Note: the PDK is modified. The flow below ran on ASAP7 with modified .lib files, in which the cells' delays, pin capacitances and power were randomly rescaled. The results are therefore not those of the original ASAP7. The other PDK files (.lef, .gds, wire RC) are unchanged.

==> src/rtl/int_div_seq.sv <==
// Sequential radix-2 restoring integer divider: one quotient bit per cycle, WIDTH cycles per op.
// Optional two's-complement mode is enabled with the DIV_SIGNED_EN macro (adds input signed_i).
module int_div_seq #(
  parameter int WIDTH = 16
) (
  input  logic             clk_i,
  input  logic             rst_ni,
  input  logic             in_valid_i,
  output logic             in_ready_o,
  input  logic [WIDTH-1:0] dividend_i,
  input  logic [WIDTH-1:0] divisor_i,
  input  logic             flush_i,
  output logic             out_valid_o,
  input  logic             out_ready_i,
  output logic [WIDTH-1:0] quotient_o,
  output logic [WIDTH-1:0] remainder_o,
  output logic             div_zero_o
`ifdef DIV_SIGNED_EN
  ,
  input  logic             signed_i
`endif
);

  localparam int CW = (WIDTH > 1) ? $clog2(WIDTH) : 1;
  localparam logic [CW-1:0] LAST_STEP = CW'(WIDTH - 1);

  typedef enum logic [1:0] {IDLE, BUSY, DONE} state_t;

  state_t           state_q, state_d;
  logic [CW-1:0]    cnt_q;
  logic [WIDTH-1:0] rem_q;      // partial remainder, final remainder in DONE
  logic [WIDTH-1:0] quot_q;     // dividend bits shift out as quotient bits shift in
  logic [WIDTH-1:0] divisor_q;
  logic             div_zero_q;
  logic             neg_quot_q;
  logic             neg_rem_q;

  logic             accept;
  logic             last_step;
  logic [WIDTH-1:0] dividend_mag, divisor_mag;
  logic             neg_quot_in, neg_rem_in;
  logic [WIDTH:0]   shifted;
  logic [WIDTH-1:0] rem_step, quot_step;
  logic [WIDTH-1:0] rem_final, quot_final;

  assign accept    = (state_q == IDLE) && in_valid_i;
  assign last_step = (state_q == BUSY) && (cnt_q == LAST_STEP);

  // Operand conditioning: the core always divides magnitudes.
  always_comb begin
    dividend_mag = dividend_i;
    divisor_mag  = divisor_i;
    neg_quot_in  = 1'b0;
    neg_rem_in   = 1'b0;
`ifdef DIV_SIGNED_EN
    neg_rem_in  = signed_i & dividend_i[WIDTH-1];
    neg_quot_in = signed_i & (dividend_i[WIDTH-1] ^ divisor_i[WIDTH-1]);
    if (signed_i && dividend_i[WIDTH-1]) dividend_mag = '0 - dividend_i;
    if (signed_i && divisor_i[WIDTH-1])  divisor_mag  = '0 - divisor_i;
`endif
  end

  // One restoring step. The shifted remainder is below 2*divisor, so a true
  // non-negative difference always fits in WIDTH bits.
  always_comb begin
    shifted = {rem_q, quot_q[WIDTH-1]};
    if (shifted >= {1'b0, divisor_q}) begin
      rem_step  = shifted[WIDTH-1:0] - divisor_q;
      quot_step = {quot_q[WIDTH-2:0], 1'b1};
    end else begin
      rem_step  = shifted[WIDTH-1:0];
      quot_step = {quot_q[WIDTH-2:0], 1'b0};
    end
  end

  // Sign fix-up applied once on the last step; divide-by-zero always yields all ones.
  always_comb begin
    quot_final = neg_quot_q ? ('0 - quot_step) : quot_step;
    rem_final  = neg_rem_q  ? ('0 - rem_step)  : rem_step;
    if (div_zero_q) quot_final = '1;
  end

  // NOTE: sequential state uses non-blocking assignments so every register samples pre-edge values.
  always_ff @(posedge clk_i or negedge rst_ni) begin
    if (!rst_ni) state_q <= IDLE;
    else         state_q <= state_d;
  end

  // NOTE: state_d gets its default before the case so no path leaves it unassigned (no latch).
  always_comb begin
    state_d = state_q;
    if (flush_i) begin
      state_d = IDLE;
    end else begin
      case (state_q)
        IDLE:    if (in_valid_i)  state_d = BUSY;
        BUSY:    if (last_step)   state_d = DONE;
        DONE:    if (out_ready_i) state_d = IDLE;
        default: state_d = IDLE;
      endcase
    end
  end

  // NOTE: datapath registers are reset too, so outputs read zero after reset rather than stale data.
  always_ff @(posedge clk_i or negedge rst_ni) begin
    if (!rst_ni) begin
      cnt_q      <= '0;
      rem_q      <= '0;
      quot_q     <= '0;
      divisor_q  <= '0;
      div_zero_q <= 1'b0;
      neg_quot_q <= 1'b0;
      neg_rem_q  <= 1'b0;
    end else if (!flush_i) begin
      if (accept) begin
        cnt_q      <= '0;
        rem_q      <= '0;
        quot_q     <= dividend_mag;
        divisor_q  <= divisor_mag;
        div_zero_q <= (divisor_i == '0);
        neg_quot_q <= neg_quot_in;
        neg_rem_q  <= neg_rem_in;
      end else if (state_q == BUSY) begin
        cnt_q  <= cnt_q + 1'b1;
        rem_q  <= last_step ? rem_final  : rem_step;
        quot_q <= last_step ? quot_final : quot_step;
      end
    end
  end

  assign in_ready_o  = (state_q == IDLE);
  assign out_valid_o = (state_q == DONE);
  assign quotient_o  = quot_q;
  assign remainder_o = rem_q;
  assign div_zero_o  = div_zero_q;

endmodule

==> config.mk <==
export PLATFORM = asap7
export DESIGN_NAME = int_div_seq
export DESIGN_NICKNAME = d
export VERILOG_FILES = /design/src/rtl/int_div_seq.sv
export SDC_FILE = /design/constraint.sdc
export NUM_CORES = 1
export LEC_CHECK = 0
export ABC_AREA = 1
export BUFFER_PORTS_ARGS = -buffer_cell BUFx2_ASAP7_75t_R
export CORE_MARGIN = 1
export CORE_UTILIZATION = 59
export CORNER = TC
export DETAILED_ROUTE_END_ITERATION = 16
export PLACE_DENSITY = 0.84
export SLEW_MARGIN = 20
export SYNTH_ARGS = -nofsm -noshare
export SYNTH_HDL_FRONTEND = slang
export SYNTH_SLANG_ARGS = --single-unit
export TC_NLDM_LIB_FILES = /design/modified/asap7sc7p5t_AO_RVT_TT_nldm_211120.lib /design/modified/asap7sc7p5t_INVBUF_RVT_TT_nldm_220122.lib /design/modified/asap7sc7p5t_OA_RVT_TT_nldm_211120.lib /design/modified/asap7sc7p5t_SIMPLE_RVT_TT_nldm_211120.lib /design/modified/asap7sc7p5t_SEQ_RVT_TT_nldm_220123.lib
==> constraint.sdc <==
# times in ps, capacitances in fF
create_clock -name clk_i -period 505 [get_ports clk_i]
set_clock_uncertainty 15 [all_clocks]
set_input_delay 25.25 -clock clk_i [delete_from_list [all_inputs] [get_ports clk_i]]
set_output_delay 25.25 -clock clk_i [all_outputs]
set_load 1 [all_outputs]
==> asap7_excerpts/config.mk <==
# Some lines of asap7/config.mk
# A value set with ?= is a default, which the design's own settings replace.
export DONT_USE_CELLS          = *x1p*_ASAP7* *xp*_ASAP7*
export DONT_USE_CELLS          += SDF* ICG*
export IO_PLACER_H             ?= M4
export IO_PLACER_V             ?= M5
export PLACE_DENSITY ?= 0.60
export MIN_ROUTING_LAYER       ?= M2
export MIN_CLK_ROUTING_LAYER   ?= M4
export MAX_ROUTING_LAYER       ?= M7
==> asap7_excerpts/tech.lef <==
# Some lines of asap7/lef/asap7_tech_1x_201209.lef
LAYER M1
  TYPE ROUTING ;
  DIRECTION VERTICAL ;
  PITCH 0.036 ;
  WIDTH 0.018 ;
END M1
LAYER M2
  TYPE ROUTING ;
  DIRECTION HORIZONTAL ;
  WIDTH 0.018 ;
  PITCH 0.045 0.036 ;
END M2
LAYER M3
  TYPE ROUTING ;
  DIRECTION VERTICAL ;
  PITCH 0.036 ;
  WIDTH 0.018 ;
END M3
LAYER M4
  TYPE ROUTING ;
  DIRECTION HORIZONTAL ;
  PITCH 0.048 ;
  WIDTH 0.024 ;
END M4
LAYER M5
  TYPE ROUTING ;
  DIRECTION VERTICAL ;
  PITCH 0.048 ;
  WIDTH 0.024 ;
END M5
LAYER M6
  TYPE ROUTING ;
  DIRECTION HORIZONTAL ;
  PITCH 0.064 ;
  WIDTH 0.032 ;
END M6
LAYER M7
  TYPE ROUTING ;
  DIRECTION VERTICAL ;
  PITCH 0.064 ;
  WIDTH 0.032 ;
  TYPE ROUTING ;
  DIRECTION VERTICAL ;
END M7
# Some lines of asap7/lef/asap7sc7p5t_28_R_1x_220121a.lef
SITE asap7sc7p5t
  CLASS CORE ;
  SIZE 0.054 BY 0.270 ;
END asap7sc7p5t
==> asap7_excerpts/setRC.tcl <==
# Some lines of asap7/setRC.tcl
# Resistance in kohm and capacitance in fF, per um of wire. Final timing uses extracted values instead.
set_layer_rc -layer M2 -resistance 4.62311E-02 -capacitance 1.84542E-01
set_layer_rc -layer M3 -resistance 3.63251E-02 -capacitance 1.53955E-01
set_layer_rc -layer M4 -resistance 2.03083E-02 -capacitance 1.89434E-01
set_layer_rc -layer M5 -resistance 1.93005E-02 -capacitance 1.71593E-01
set_layer_rc -layer M6 -resistance 1.18619E-02 -capacitance 1.76146E-01
set_layer_rc -layer M7 -resistance 1.25311E-02 -capacitance 1.47030E-01
set_wire_rc -signal -resistance 3.23151E-02 -capacitance 1.73323E-01
set_wire_rc -clock -resistance 5.13971E-02 -capacitance 1.44549E-01
==> asap7_excerpts/modified/cells.lib <==
/* Modified .lib (not the original ASAP7 values) */
/* An excerpt, not the whole library; the values are the modified ones that the flow read. Cells:
   for some kinds of gate, the type with the most instances after synthesis. It also covers part of
   the worst setup path after synthesis. Some of that path's arcs have their delay table, with only
   the index points near the path's slews and loads. Where several tables fit an arc's edges, the
   slowest sets its delay; tables that set no delay on this path are left out. The other tables are
   samples, cut to their first index points. All files have the units and conditions of the first.
   Other cells, attributes and tables are omitted. */
/* /design/modified/asap7sc7p5t_AO_RVT_TT_nldm_211120.lib (modified) */
library (asap7sc7p5t_AO_RVT_TT_nldm_211120) {
  delay_model : table_lookup;
  capacitive_load_unit (1,ff);
  leakage_power_unit : "1pW";
  time_unit : "1ps";
  voltage_unit : "1V";
  nom_voltage : 0.7;
  lu_table_template (delay_template_7x7_x1) {
    variable_1 : input_net_transition;
    variable_2 : total_output_net_capacitance;
  }
  cell (AO21x1_ASAP7_75t_R) {
    area : 0.08748;
    leakage_power () {
      value : 123.76;
    }
    pin (Y) {
      direction : output;
      function : "(A1 * A2) + (B)";
      timing () {
        related_pin : "A1";
        timing_sense : positive_unate;
        timing_type : combinational;
        cell_rise (delay_template_7x7_x1) {
          index_1 ("5, 10");
          index_2 ("0.72, 1.44");
          values ( \
            "20.1942, 24.1578", \
            "21.536, 25.4977" \
          );
        }
      }
    }
    pin (A1) {
      direction : input;
      capacitance : 0.650549;
    }
    pin (A2) {
      direction : input;
      capacitance : 0.666923;
    }
    pin (B) {
      direction : input;
      capacitance : 0.667762;
    }
  }
}
/* /design/modified/asap7sc7p5t_INVBUF_RVT_TT_nldm_220122.lib (modified) */
library (asap7sc7p5t_INVBUF_RVT_TT_nldm_211120) {
  lu_table_template (delay_template_7x7_x1) {
    variable_1 : input_net_transition;
    variable_2 : total_output_net_capacitance;
  }
  cell (BUFx2_ASAP7_75t_R) {
    area : 0.0729;
    leakage_power () {
      value : 244.203;
    }
    pin (Y) {
      direction : output;
      function : "A";
      timing () {
        related_pin : "A";
        timing_sense : positive_unate;
        timing_type : combinational;
        cell_rise (delay_template_7x7_x1) {
          index_1 ("5, 10, 20");
          index_2 ("1.44, 2.88");
          values ( \
            "20.9097, 25.0035", \
            "23.1046, 27.1124", \
            "27.0934, 31.1283" \
          );
        }
      }
    }
    pin (A) {
      direction : input;
      capacitance : 0.518251;
    }
  }
  cell (INVx1_ASAP7_75t_R) {
    area : 0.04374;
    leakage_power () {
      value : 94.6438;
    }
    pin (Y) {
      direction : output;
      function : "!A";
      timing () {
        related_pin : "A";
        timing_sense : negative_unate;
        timing_type : combinational;
        cell_rise (delay_template_7x7_x1) {
          index_1 ("40, 80");
          index_2 ("1.44, 2.88");
          values ( \
            "25.4593, 34.7304", \
            "34.5917, 47.6511" \
          );
        }
      }
    }
    pin (A) {
      direction : input;
      capacitance : 0.570334;
    }
  }
}
/* /design/modified/asap7sc7p5t_OA_RVT_TT_nldm_211120.lib (modified) */
library (asap7sc7p5t_OA_RVT_TT_nldm_211120) {
  lu_table_template (delay_template_7x7_x1) {
    variable_1 : input_net_transition;
    variable_2 : total_output_net_capacitance;
  }
  power_lut_template (power_template_7x7_x1) {
    variable_1 : input_transition_time;
    variable_2 : total_output_net_capacitance;
  }
  cell (OAI21x1_ASAP7_75t_R) {
    area : 0.11664;
    leakage_power () {
      value : 145.688;
    }
    pin (Y) {
      direction : output;
      function : "(!A1 * !A2) + (!B)";
      timing () {
        related_pin : "A1";
        timing_sense : negative_unate;
        timing_type : combinational;
        cell_rise (delay_template_7x7_x1) {
          index_1 ("20, 40");
          index_2 ("0.72, 1.44, 2.88, 5.76, 11.52");
          values ( \
            "13.0458, 15.68, 20.6488, 30.3381, 49.6888", \
            "16.959, 20.4359, 26.354, 36.2812, 55.4575" \
          );
        }
      }
      internal_power () {
        related_pin : "B";
        when : "(!A1 * A2)";
        rise_power (power_template_7x7_x1) {
          index_1 ("5, 10");
          index_2 ("0.72, 1.44");
          values ( \
            "0.401219, 0.405528", \
            "0.389532, 0.397337" \
          );
        }
      }
    }
    pin (A1) {
      direction : input;
      capacitance : 1.346;
    }
    pin (A2) {
      direction : input;
      capacitance : 1.15252;
    }
    pin (B) {
      direction : input;
      capacitance : 1.51333;
    }
  }
}
/* /design/modified/asap7sc7p5t_SIMPLE_RVT_TT_nldm_211120.lib (modified) */
library (asap7sc7p5t_SIMPLE_RVT_TT_nldm_211120) {
  lu_table_template (delay_template_7x7_x1) {
    variable_1 : input_net_transition;
    variable_2 : total_output_net_capacitance;
  }
  power_lut_template (power_template_7x7_x1) {
    variable_1 : input_transition_time;
    variable_2 : total_output_net_capacitance;
  }
  cell (AND3x1_ASAP7_75t_R) {
    area : 0.08748;
    leakage_power () {
      value : 165.246;
    }
    pin (Y) {
      direction : output;
      function : "(A * B * C)";
      timing () {
        related_pin : "A";
        timing_sense : positive_unate;
        timing_type : combinational;
        cell_rise (delay_template_7x7_x1) {
          index_1 ("5, 10, 20");
          index_2 ("0.72, 1.44, 2.88");
          values ( \
            "27.8171, 32.6207, 40.8358", \
            "29.4627, 34.3264, 42.4472", \
            "33.1027, 37.8266, 46.0273" \
          );
        }
      }
    }
    pin (A) {
      direction : input;
      capacitance : 0.707706;
    }
    pin (B) {
      direction : input;
      capacitance : 0.663618;
    }
    pin (C) {
      direction : input;
      capacitance : 0.662748;
    }
  }
  cell (FAx1_ASAP7_75t_R) {
    area : 0.20412;
    leakage_power () {
      value : 246.139;
    }
    pin (CON) {
      direction : output;
      function : "(!A * !B) + (!A * !CI) + (!B * !CI)";
      timing () {
        related_pin : "CI";
        timing_sense : negative_unate;
        timing_type : combinational;
        when : "(A * !B)";
        cell_fall (delay_template_7x7_x1) {
          index_1 ("40, 80");
          index_2 ("0.72, 1.44, 2.88, 5.76");
          values ( \
            "31.0408, 37.6922, 48.468, 69.7417", \
            "40.5468, 49.2105, 63.5681, 87.0989" \
          );
        }
      }
    }
    pin (SN) {
      direction : output;
      function : "(A * B * !CI) + (A * !B * CI) + (!A * B * CI) + (!A * !B * !CI)";
    }
    pin (A) {
      direction : input;
      capacitance : 1.57119;
    }
    pin (B) {
      direction : input;
      capacitance : 1.71717;
    }
    pin (CI) {
      direction : input;
      capacitance : 1.28524;
    }
  }
  cell (NAND2x1_ASAP7_75t_R) {
    area : 0.08748;
    leakage_power () {
      value : 94.8849;
    }
    pin (Y) {
      direction : output;
      function : "(!A) + (!B)";
      timing () {
        related_pin : "B";
        timing_sense : negative_unate;
        timing_type : combinational;
        cell_fall (delay_template_7x7_x1) {
          index_1 ("20, 40");
          index_2 ("0.72, 1.44");
          values ( \
            "12.3611, 15.8616", \
            "15.6135, 20.448" \
          );
        }
      }
    }
    pin (A) {
      direction : input;
      capacitance : 1.04959;
    }
    pin (B) {
      direction : input;
      capacitance : 1.04975;
    }
  }
  cell (NOR2x1_ASAP7_75t_R) {
    area : 0.08748;
    leakage_power () {
      value : 141.148;
    }
    pin (Y) {
      direction : output;
      function : "(!A * !B)";
      internal_power () {
        related_pin : "B";
        rise_power (power_template_7x7_x1) {
          index_1 ("5, 10, 20");
          index_2 ("0.72, 1.44");
          values ( \
            "0.269136, 0.27441", \
            "0.260603, 0.268719", \
            "0.254744, 0.259069" \
          );
        }
      }
    }
    pin (A) {
      direction : input;
      capacitance : 0.981333;
    }
    pin (B) {
      direction : input;
      capacitance : 0.996836;
    }
  }
  cell (NOR3x1_ASAP7_75t_R) {
    area : 0.16038;
    pin (Y) {
      direction : output;
      function : "(!A * !B * !C)";
      timing () {
        related_pin : "C";
        timing_sense : negative_unate;
        timing_type : combinational;
        cell_fall (delay_template_7x7_x1) {
          index_1 ("10, 20, 40");
          index_2 ("2.88, 5.76");
          values ( \
            "23.3386, 34.032", \
            "27.0879, 37.7711", \
            "35.0177, 45.7531" \
          );
        }
      }
    }
    pin (A) {
      direction : input;
      capacitance : 1.28952;
    }
    pin (B) {
      direction : input;
      capacitance : 1.25265;
    }
    pin (C) {
      direction : input;
      capacitance : 1.2105;
    }
  }
  cell (OR3x1_ASAP7_75t_R) {
    area : 0.08748;
    leakage_power () {
      value : 129.41;
    }
    pin (Y) {
      direction : output;
      function : "(A) + (B) + (C)";
      timing () {
        related_pin : "A";
        timing_sense : positive_unate;
        timing_type : combinational;
        cell_rise (delay_template_7x7_x1) {
          index_1 ("5, 10, 20");
          index_2 ("0.72, 1.44, 2.88");
          values ( \
            "14.5021, 17.8378, 24.177", \
            "16.3286, 19.658, 26.0072", \
            "19.4624, 22.7999, 29.156" \
          );
        }
      }
    }
    pin (A) {
      direction : input;
      capacitance : 0.739386;
    }
    pin (B) {
      direction : input;
      capacitance : 0.691328;
    }
    pin (C) {
      direction : input;
      capacitance : 0.691685;
    }
  }
  cell (TIEHIx1_ASAP7_75t_R) {
    area : 0.04374;
    leakage_power () {
      value : 0.876833;
    }
    pin (H) {
      direction : output;
      function : "1";
    }
  }
  cell (XOR2x2_ASAP7_75t_R) {
    area : 0.16038;
    leakage_power () {
      value : 478.59;
    }
    pin (Y) {
      direction : output;
      function : "(A * !B) + (!A * B)";
      timing () {
        related_pin : "A";
        timing_sense : negative_unate;
        timing_type : combinational;
        when : "B";
        cell_rise (delay_template_7x7_x1) {
          index_1 ("20, 40, 80");
          index_2 ("1.44, 2.88, 5.76");
          values ( \
            "29.2727, 32.2465, 37.3897", \
            "33.366, 36.3695, 41.5165", \
            "39.2763, 42.2641, 47.4017" \
          );
        }
      }
    }
    pin (A) {
      direction : input;
      capacitance : 1.0958;
    }
    pin (B) {
      direction : input;
      capacitance : 1.15672;
    }
  }
}
/* /design/modified/asap7sc7p5t_SEQ_RVT_TT_nldm_220123.lib (modified) */
library (asap7sc7p5t_SEQ_RVT_TT_nldm_220123) {
  lu_table_template (delay_template_7x7) {
    variable_1 : input_net_transition;
    variable_2 : total_output_net_capacitance;
  }
  power_lut_template (passive_power_template_7x1) {
    variable_1 : input_transition_time;
  }
  cell (DFFASRHQNx1_ASAP7_75t_R) {
    area : 0.37908;
    leakage_power () {
      value : 614.622;
    }
    pin (QN) {
      direction : output;
      function : "IQN";
      timing () {
        related_pin : "CLK";
        timing_sense : non_unate;
        timing_type : rising_edge;
        cell_rise (delay_template_7x7) {
          index_1 ("5, 10, 20");
          index_2 ("2.88, 5.76");
          values ( \
            "62.4015, 75.9444", \
            "64.0612, 77.6049", \
            "67.2901, 80.8291" \
          );
        }
      }
    }
    pin (CLK) {
      direction : input;
      capacitance : 0.59714;
      internal_power () {
        when : "(!D * !RESETN * !SETN * !QN)";
        rise_power (passive_power_template_7x1) {
          index_1 ("5, 10");
          values ( \
            "0.173559, 0.17167" \
          );
        }
      }
    }
    pin (D) {
      direction : input;
      capacitance : 0.724566;
    }
    pin (RESETN) {
      direction : input;
      capacitance : 0.954329;
    }
    pin (SETN) {
      direction : input;
      capacitance : 1.39249;
    }
    ff (IQN,IQNN) {
      clear : "!SETN";
      clocked_on : "CLK";
      next_state : "!D";
      preset : "!RESETN";
    }
  }
}
# results with the modified .lib
After elaboration in Yosys (flattened, before gate mapping)
Index checks and enable logic that the tools add are counted.

$add $sub $neg: 2. $lt $le $gt $ge: 1. Bitwise logic cells: 1. Mux-type cells: 15. Eq/ne operators: 6. Reduce and logical (&&, ||, !) cells: 8.

Operators with widths (count): 16-bit two-way mux (7); 17-bit by 16-bit >= comparator with 1-bit output (1); 16-bit logical NOT (1); 16-bit subtractor (1); 2-bit two-way mux (4); 4-bit two-way mux (2); 3-bit by 2-bit != test with 1-bit output, second input constant (2); 2-bit case mux with 3 select lines (1); 4-bit by 1-bit adder with 4-bit output, second input constant (1); 4-bit equality test, second input constant (1); 2-bit AND reduction (2); 3-bit != test, second input constant (1); 3-bit AND reduction (1); 2-bit by 1-bit equality test with 1-bit output, second input constant (1); 2-bit equality test, second input constant (1); 1-bit logical AND (2); 2-bit logical NOT (1); 2-bit nonzero test (1); 1-bit two-way mux (1); 1-bit inverter (1).

Logic and storage cells: 39. Output and inout port bits: 35. Flip-flop bits (word level): 55. Bits of input ports: 37.

Longest topological paths before layout
Depth after elaboration: 6. Gate-level depth with buffers: 10. Gate-level depth less buffers: 10.

Worst setup path before layout
No wires, ideal clock.

Path type: reg2reg. From: reg quot_q[15] (netlist: quotient_o[15]). To: reg rem_q[8] (netlist: remainder_o[8]). Stages on the path, launching flop included: 11. Arrival time: 329.4 ps. Path slack: 137.3 ps. Required time: 466.6 ps. Path through: DFFASRHQNx1 > INVx2 > NOR2x1 > FAx1 > INVx1 > NOR3x1 > OAI21x1 > NAND2x1 > XOR2x2 > NOR2x1 > OAI21x1.

Longest elaborated chain between the ends: 4. Elaborated cells on any way between the ends: 5.

Ends and longest elaborated chain: from (decl) (line 32) `logic [WIDTH-1:0] quot_q;`; from (signal assigned) (line 118) `quot_q <= dividend_mag;`; from (signal assigned) (line 126) `quot_q <= last_step ? quot_final : quot_step;`; 16-bit subtractor / 17-bit by 16-bit >= comparator with 1-bit output (equally long branches) (line 68, 67); 16-bit two-way mux * (line 67) `if (shifted >= {1'b0, divisor_q}) begin`; 16-bit two-way mux * (line 123) `end else if (state_q == BUSY) begin`; 16-bit two-way mux * (line 115) `if (accept) begin`; to (signal assigned) (line 125) `rem_q <= last_step ? rem_final : rem_step;`; to (decl) (line 31) `logic [WIDTH-1:0] rem_q;`.

Every way passes the cells marked *; elsewhere a longest branch is shown, timed or not. The select of a mux whose other input is x is not followed. A chain may end at the register's enable or synchronous reset.

Worst setup path in the final report
From: reg state_q[0]. To: reg quot_q[12] (netlist: quotient_o[12]).

Longest elaborated chain between the ends: 5. Elaborated cells on any way between the ends: 9.

Ends and longest elaborated chain: from (decl) (line 29) `state_t state_q, state_d;`; from (signal assigned) (line 86) `else state_q <= state_d;`; 2-bit by 1-bit equality test with 1-bit output (line 47, 123); 1-bit logical AND (line 47) `assign last_step = (state_q == BUSY) && (cnt_q == LAST_STEP);`; 16-bit two-way mux (line 126); 16-bit two-way mux (line 123); 16-bit two-way mux (line 115).

Parallel ways exist; a longest one is shown, timed or not. The select of a mux whose other input is x is not followed.

The excerpt's cells in the synthesized netlist
Cells by type: OAI21x1 (count 76, area 8.865 µm²); NOR2x1 (count 71, area 6.211 µm²); INVx1 (count 56, area 2.449 µm²); DFFASRHQNx1 (count 55, area 20.849 µm²); NAND2x1 (count 39, area 3.412 µm²); XOR2x2 (count 23, area 3.689 µm²); AO21x1 (count 20, area 1.750 µm²); BUFx2 (count 7, area 0.510 µm²); AND3x1 (count 3, area 0.262 µm²); OR3x1 (count 3, area 0.262 µm²); NOR3x1 (count 2, area 0.321 µm²); FAx1 (count 1, area 0.204 µm²); TIEHIx1 (count 1, area 0.044 µm²); other types (23) (count 107, area 13.968 µm²); total (count 464, area 62.796 µm²).

Cell delays on the worst setup path before layout
No wires, ideal clock.

Path type: reg2reg. Clock arrival at the launching flip-flop: 0.0 ps.

Arcs: DFFASRHQNx1 (timing arc CLK->QN, edge in and out rise->rise, slew at the input 0.0 ps, output load 3.72 fF, arc delay 64.7 ps, arrival at the output 64.7 ps); INVx2 (timing arc A->Y, edge in and out rise->fall, slew at the input 44.4 ps, output load 3.98 fF, arc delay 25.4 ps, arrival at the output 90.1 ps); NOR2x1 (timing arc B->Y, edge in and out fall->rise, slew at the input 28.4 ps, output load 3.53 fF, arc delay 29.8 ps, arrival at the output 119.9 ps); FAx1 (timing arc CI->CON, edge in and out rise->fall, slew at the input 41.8 ps, output load 2.12 fF, arc delay 43.3 ps, arrival at the output 163.2 ps); INVx1 (timing arc A->Y, edge in and out fall->rise, slew at the input 58.1 ps, output load 1.82 fF, arc delay 32.5 ps, arrival at the output 195.7 ps); NOR3x1 (timing arc C->Y, edge in and out rise->fall, slew at the input 37.6 ps, output load 3.02 fF, arc delay 34.6 ps, arrival at the output 230.3 ps); OAI21x1 (timing arc A1->Y, edge in and out fall->rise, slew at the input 38.9 ps, output load 3.35 fF, arc delay 27.7 ps, arrival at the output 257.9 ps); NAND2x1 (timing arc B->Y, edge in and out rise->fall, slew at the input 35.9 ps, output load 1.10 fF, arc delay 17.3 ps, arrival at the output 275.3 ps); XOR2x2 (timing arc A->Y, edge in and out fall->rise, slew at the input 20.1 ps, output load 1.00 fF, arc delay 28.4 ps, arrival at the output 303.6 ps); NOR2x1 (timing arc B->Y, edge in and out rise->fall, slew at the input 8.8 ps, output load 1.33 fF, arc delay 11.9 ps, arrival at the output 315.6 ps); OAI21x1 (timing arc A1->Y, edge in and out fall->rise, slew at the input 23.6 ps, output load 0.72 fF, arc delay 13.8 ps, arrival at the output 329.4 ps).

Arrival time: 329.4 ps. Required time: 466.6 ps. Path slack: 137.3 ps.

# results with the modified .lib
==> results.json <==
{
  "worst_pin_slew_ps": 195,
  "grt_usage": 0.125,
  "place_ws_ps": 87.8,
  "fmax_mhz": 2150,
  "ys_seq_area_frac": 0.332,
  "yosys_warnings": 1,
  "die_h_um": 12.3,
  "crit_path_end_kind": "register",
  "syn_area_per_cell_um2": 0.135,
  "cts.clk_slew.worst_paths_ps": 81,
  "grt_pass1_wl_um": 2400,
  "finalCritPeriodShare": 0.922,
  "critPathMaxFanout": 34,
  "wl_um": 1600,
  "cts-root-buf": "BUFx2",
  "hold_class": "in2reg",
  "routed_via_density": 6.71,
  "netlist_area_um2": 62.8,
  "finalMaxSlewViolations": 0,
  "dieArea_um2": 152,
  "required_ps": 559,
  "cts_max_path_buffers": 2,
  "synth_top_cell_area_share": 0.332,
  "synth_compound_area_frac": 0.255,
  "period_needed_ps": 466,
  "grt_max_degree": 56,
  "cts_tree": "built",
  "start_util": 0.613,
  "yosysUniqueCellTypes": 36,
  "cellLeakagePower_nw": 96.3,
  "worst_slack_ps": 39.2,
  "worst_path_largest_cell_delay_ps": 93,
  "row_count": 37,
  "fillerInstances": 418,
  "setup_viol": 0,
  "cts_htree_levels": 2,
  "status": "finished clean",
  "grt_overflow": 0,
  "crit_type": "reg2reg",
  "rsz0062_at_grt": "false",
  "drcViolationCount": 0,
  "first_iter_violations": 70,
  "finalHoldViolCount": 0,
  "wl_m4_um": 188,
  "synth_comb_area_leader": "compound AO/OA/AOI/OAI gates",
  "numCtsBuffers": 5,
  "synthAdderAreaFrac": 0.00325,
  "grt_pass1_vias": 4905,
  "cpMaxStageDelayCell": "DFFASRHQNx1",
  "cts_setup_buffers": 0,
  "synthCells": 464,
  "synth_xor_area_frac": 0.0926,
  "power_density_nw_per_um2": 10600,
  "regArea_um2": 20.8,
  "wire_per_inst_um": 2.05,
  "wl_m3_um": 874,
  "m2_length_um": 468,
  "relSlewSlack": 0.392,
  "vdd_drop_max_mv": 3.63,
  "path_cells": "AND3x4 > INVx4 > NOR2x2 > NOR2x2 > INVx4 > OAI21x1 > BUFx2 > OAI22x1 > BUFx2",
  "area_growth_syn_to_layout_pct": 30.0,
  "vias": 5241,
  "ys_ff_latch": 55,
  "drive_above_1_share": 0.409,
  "portBuffers": 71,
  "yosys.area_share.simple": 0.236,
  "dp_hpwl_um": 882,
  "die_x_um": 12.3,
  "setup-tns-final_ps": 0,
  "maxCapViolations": 0,
  "cp-start-kind": "register",
  "ant_nets": 0,
  "first_pass_iters": 4,
  "holdWs_ps": 3.24,
  "io_pins": 72,
  "cts.sinks": 55,
  "clk_latency_ps": 88,
  "ys_top_cells_by_area": "DFFASRHQNx1 33%, OAI21x1 14%, NOR2x1 9.9%",
  "core_um2": 102,
  "multi_input_area_um2": 36.8,
  "layout.nets": 744,
  "worstPathArrival_ps": 519,
  "netlist.top_cell.by_area": "DFFASRHQNx1",
  "num_antenna_cells": 0,
  "gp_congestion": 0.560
}
==> layout make-up <==
type / instances / area share
multi-input combinational: 323 / 0.451
timing repair buffer: 198 / 0.184
tap: 74 / 0.0264
clock inverter: 3 / 0.00947
inverter: 68 / 0.0396
clock buffer: 5 / 0.00447
sequential: 55 / 0.255
tie: 55 / 0.0295
==> cells in the mapped netlist, drive strengths merged <==
| cell type | number |
|---|---|
| OAI21 | 76 |
| AO21 | 20 |
| OA21 | 10 |
| DFFASRHQN | 55 |
| OR5 | 1 |
| NOR2 | 88 |
| INV | 68 |
| AOI221 | 1 |
| OR4 | 2 |
| AO32 | 1 |
| AOI22 | 1 |
| NOR3 | 3 |
| OA22 | 1 |
| XOR2 | 23 |
| OAI22 | 17 |
| BUF | 17 |
| NAND2 | 45 |
| XNOR2 | 13 |
| AND2 | 2 |
| FA | 1 |
| OR3 | 3 |
| TIEHI | 1 |
| AND3 | 4 |
| AOI21 | 11 |
==> cell usage in the layout, fill, tap and decap left out, types with 3 or more instances in the layout <==
cell type / n
BUFx2: 196
BUFx3: 5
XNOR2x1: 3
NOR2x1: 71
OR3x1: 3
AO21x1: 20
AOI21x1: 11
INVx3: 3
INVx1: 56
NOR2x2: 17
XOR2x2: 23
OAI21x1: 76
OA21x2: 10
AND3x1: 3
INVx2: 8
NAND2x1: 39
TIEHIx1: 55
OAI22x1: 17
DFFASRHQNx1: 55
XNOR2x2: 10
NAND2x2: 6
==> what timing repair did <==
action | 4_1_cts | 5_1_grt
resized for setup | 0 | 0
hold buffers | 117 | 3
hold endpoints to repair | 92 | 13
==> power breakdown <==
| group | internal (mW) | switching (mW) |
|---|---|---|
| Combinational | 0.253 | 0.365 |
| Sequential | 0.110 | 0.0619 |
| Clock | 0.0146 | 0.0565 |
| Total | 0.378 | 0.483 |
==> sequential cells by signal, indices dropped and copies added (netlist names) <==
register / count
divisor_q: 16
quotient_o: 16
remainder_o: 16
cnt_q: 4
state_q: 2
div_zero_o: 1
==> per-layer routing <==
layer | GRT usage | vias to the layer above | part of all wire
M1 | - | 1906 | -
M2 | 0.249 | 2794 | 0.29
M3 | 0.288 | 467 | 0.55
M4 | 0.0331 | 74 | 0.12
M5 | 0.0334 | 0 | 0.044
M6 | 0 | 0 | 0
M7 | 0 | - | 0
==> through the flow <==
stage / instances / instance area, um^2 / power [mW] / utilization
global placement: 651 / 71.1 / 0.722 / 0.694
floorplan: 518 / 65.2 / 0.662 / -
global route: 781 / 81.6 / 0.891 / 0.796
detailed placement: 651 / 71.1 / 0.729 / 0.694
finish: 781 / 81.6 / 0.861 / 0.796
CTS: 776 / 80.8 / 0.839 / 0.788
==> kinds of logic after synthesis <==
family | count (synthesis)
AND/OR/NAND/NOR | 148
AO/OA/AOI/OAI | 138
buffers and inverters | 85
flip-flops | 55
XOR/XNOR | 36
adder cells (fa/ha/maj) | 1
other | 1
==> path summary, 6_finish.rpt <==
kind / from / endpoint / slack (ps) / cells past startpoint
worst min register to register: quotient_o[1] / quotient_o[1] / 41 / 1
min in group asynchronous: rst_ni / divisor_q[15] / 16 / 6
worst min-delay path: dividend_i[2] / quotient_o[2] / 3 / 6
max in group asynchronous: rst_ni / remainder_o[3] / 330 / 8
worst max-delay path: state_q[0] / quotient_o[12] / 39 / 9
worst max register to register: state_q[0] / quotient_o[12] / 39 / 9
==> worst max-delay path, delay by kind of cell (launching register included) <==
kind / cells / cell delay [ps]
buffers and inverters: 4 / 169
AOI/OAI and AO/OA: 2 / 39
and+or+nand+nor: 3 / 109
DFF: 1 / 93
Note: power is estimated with default switching activity, not from simulation.
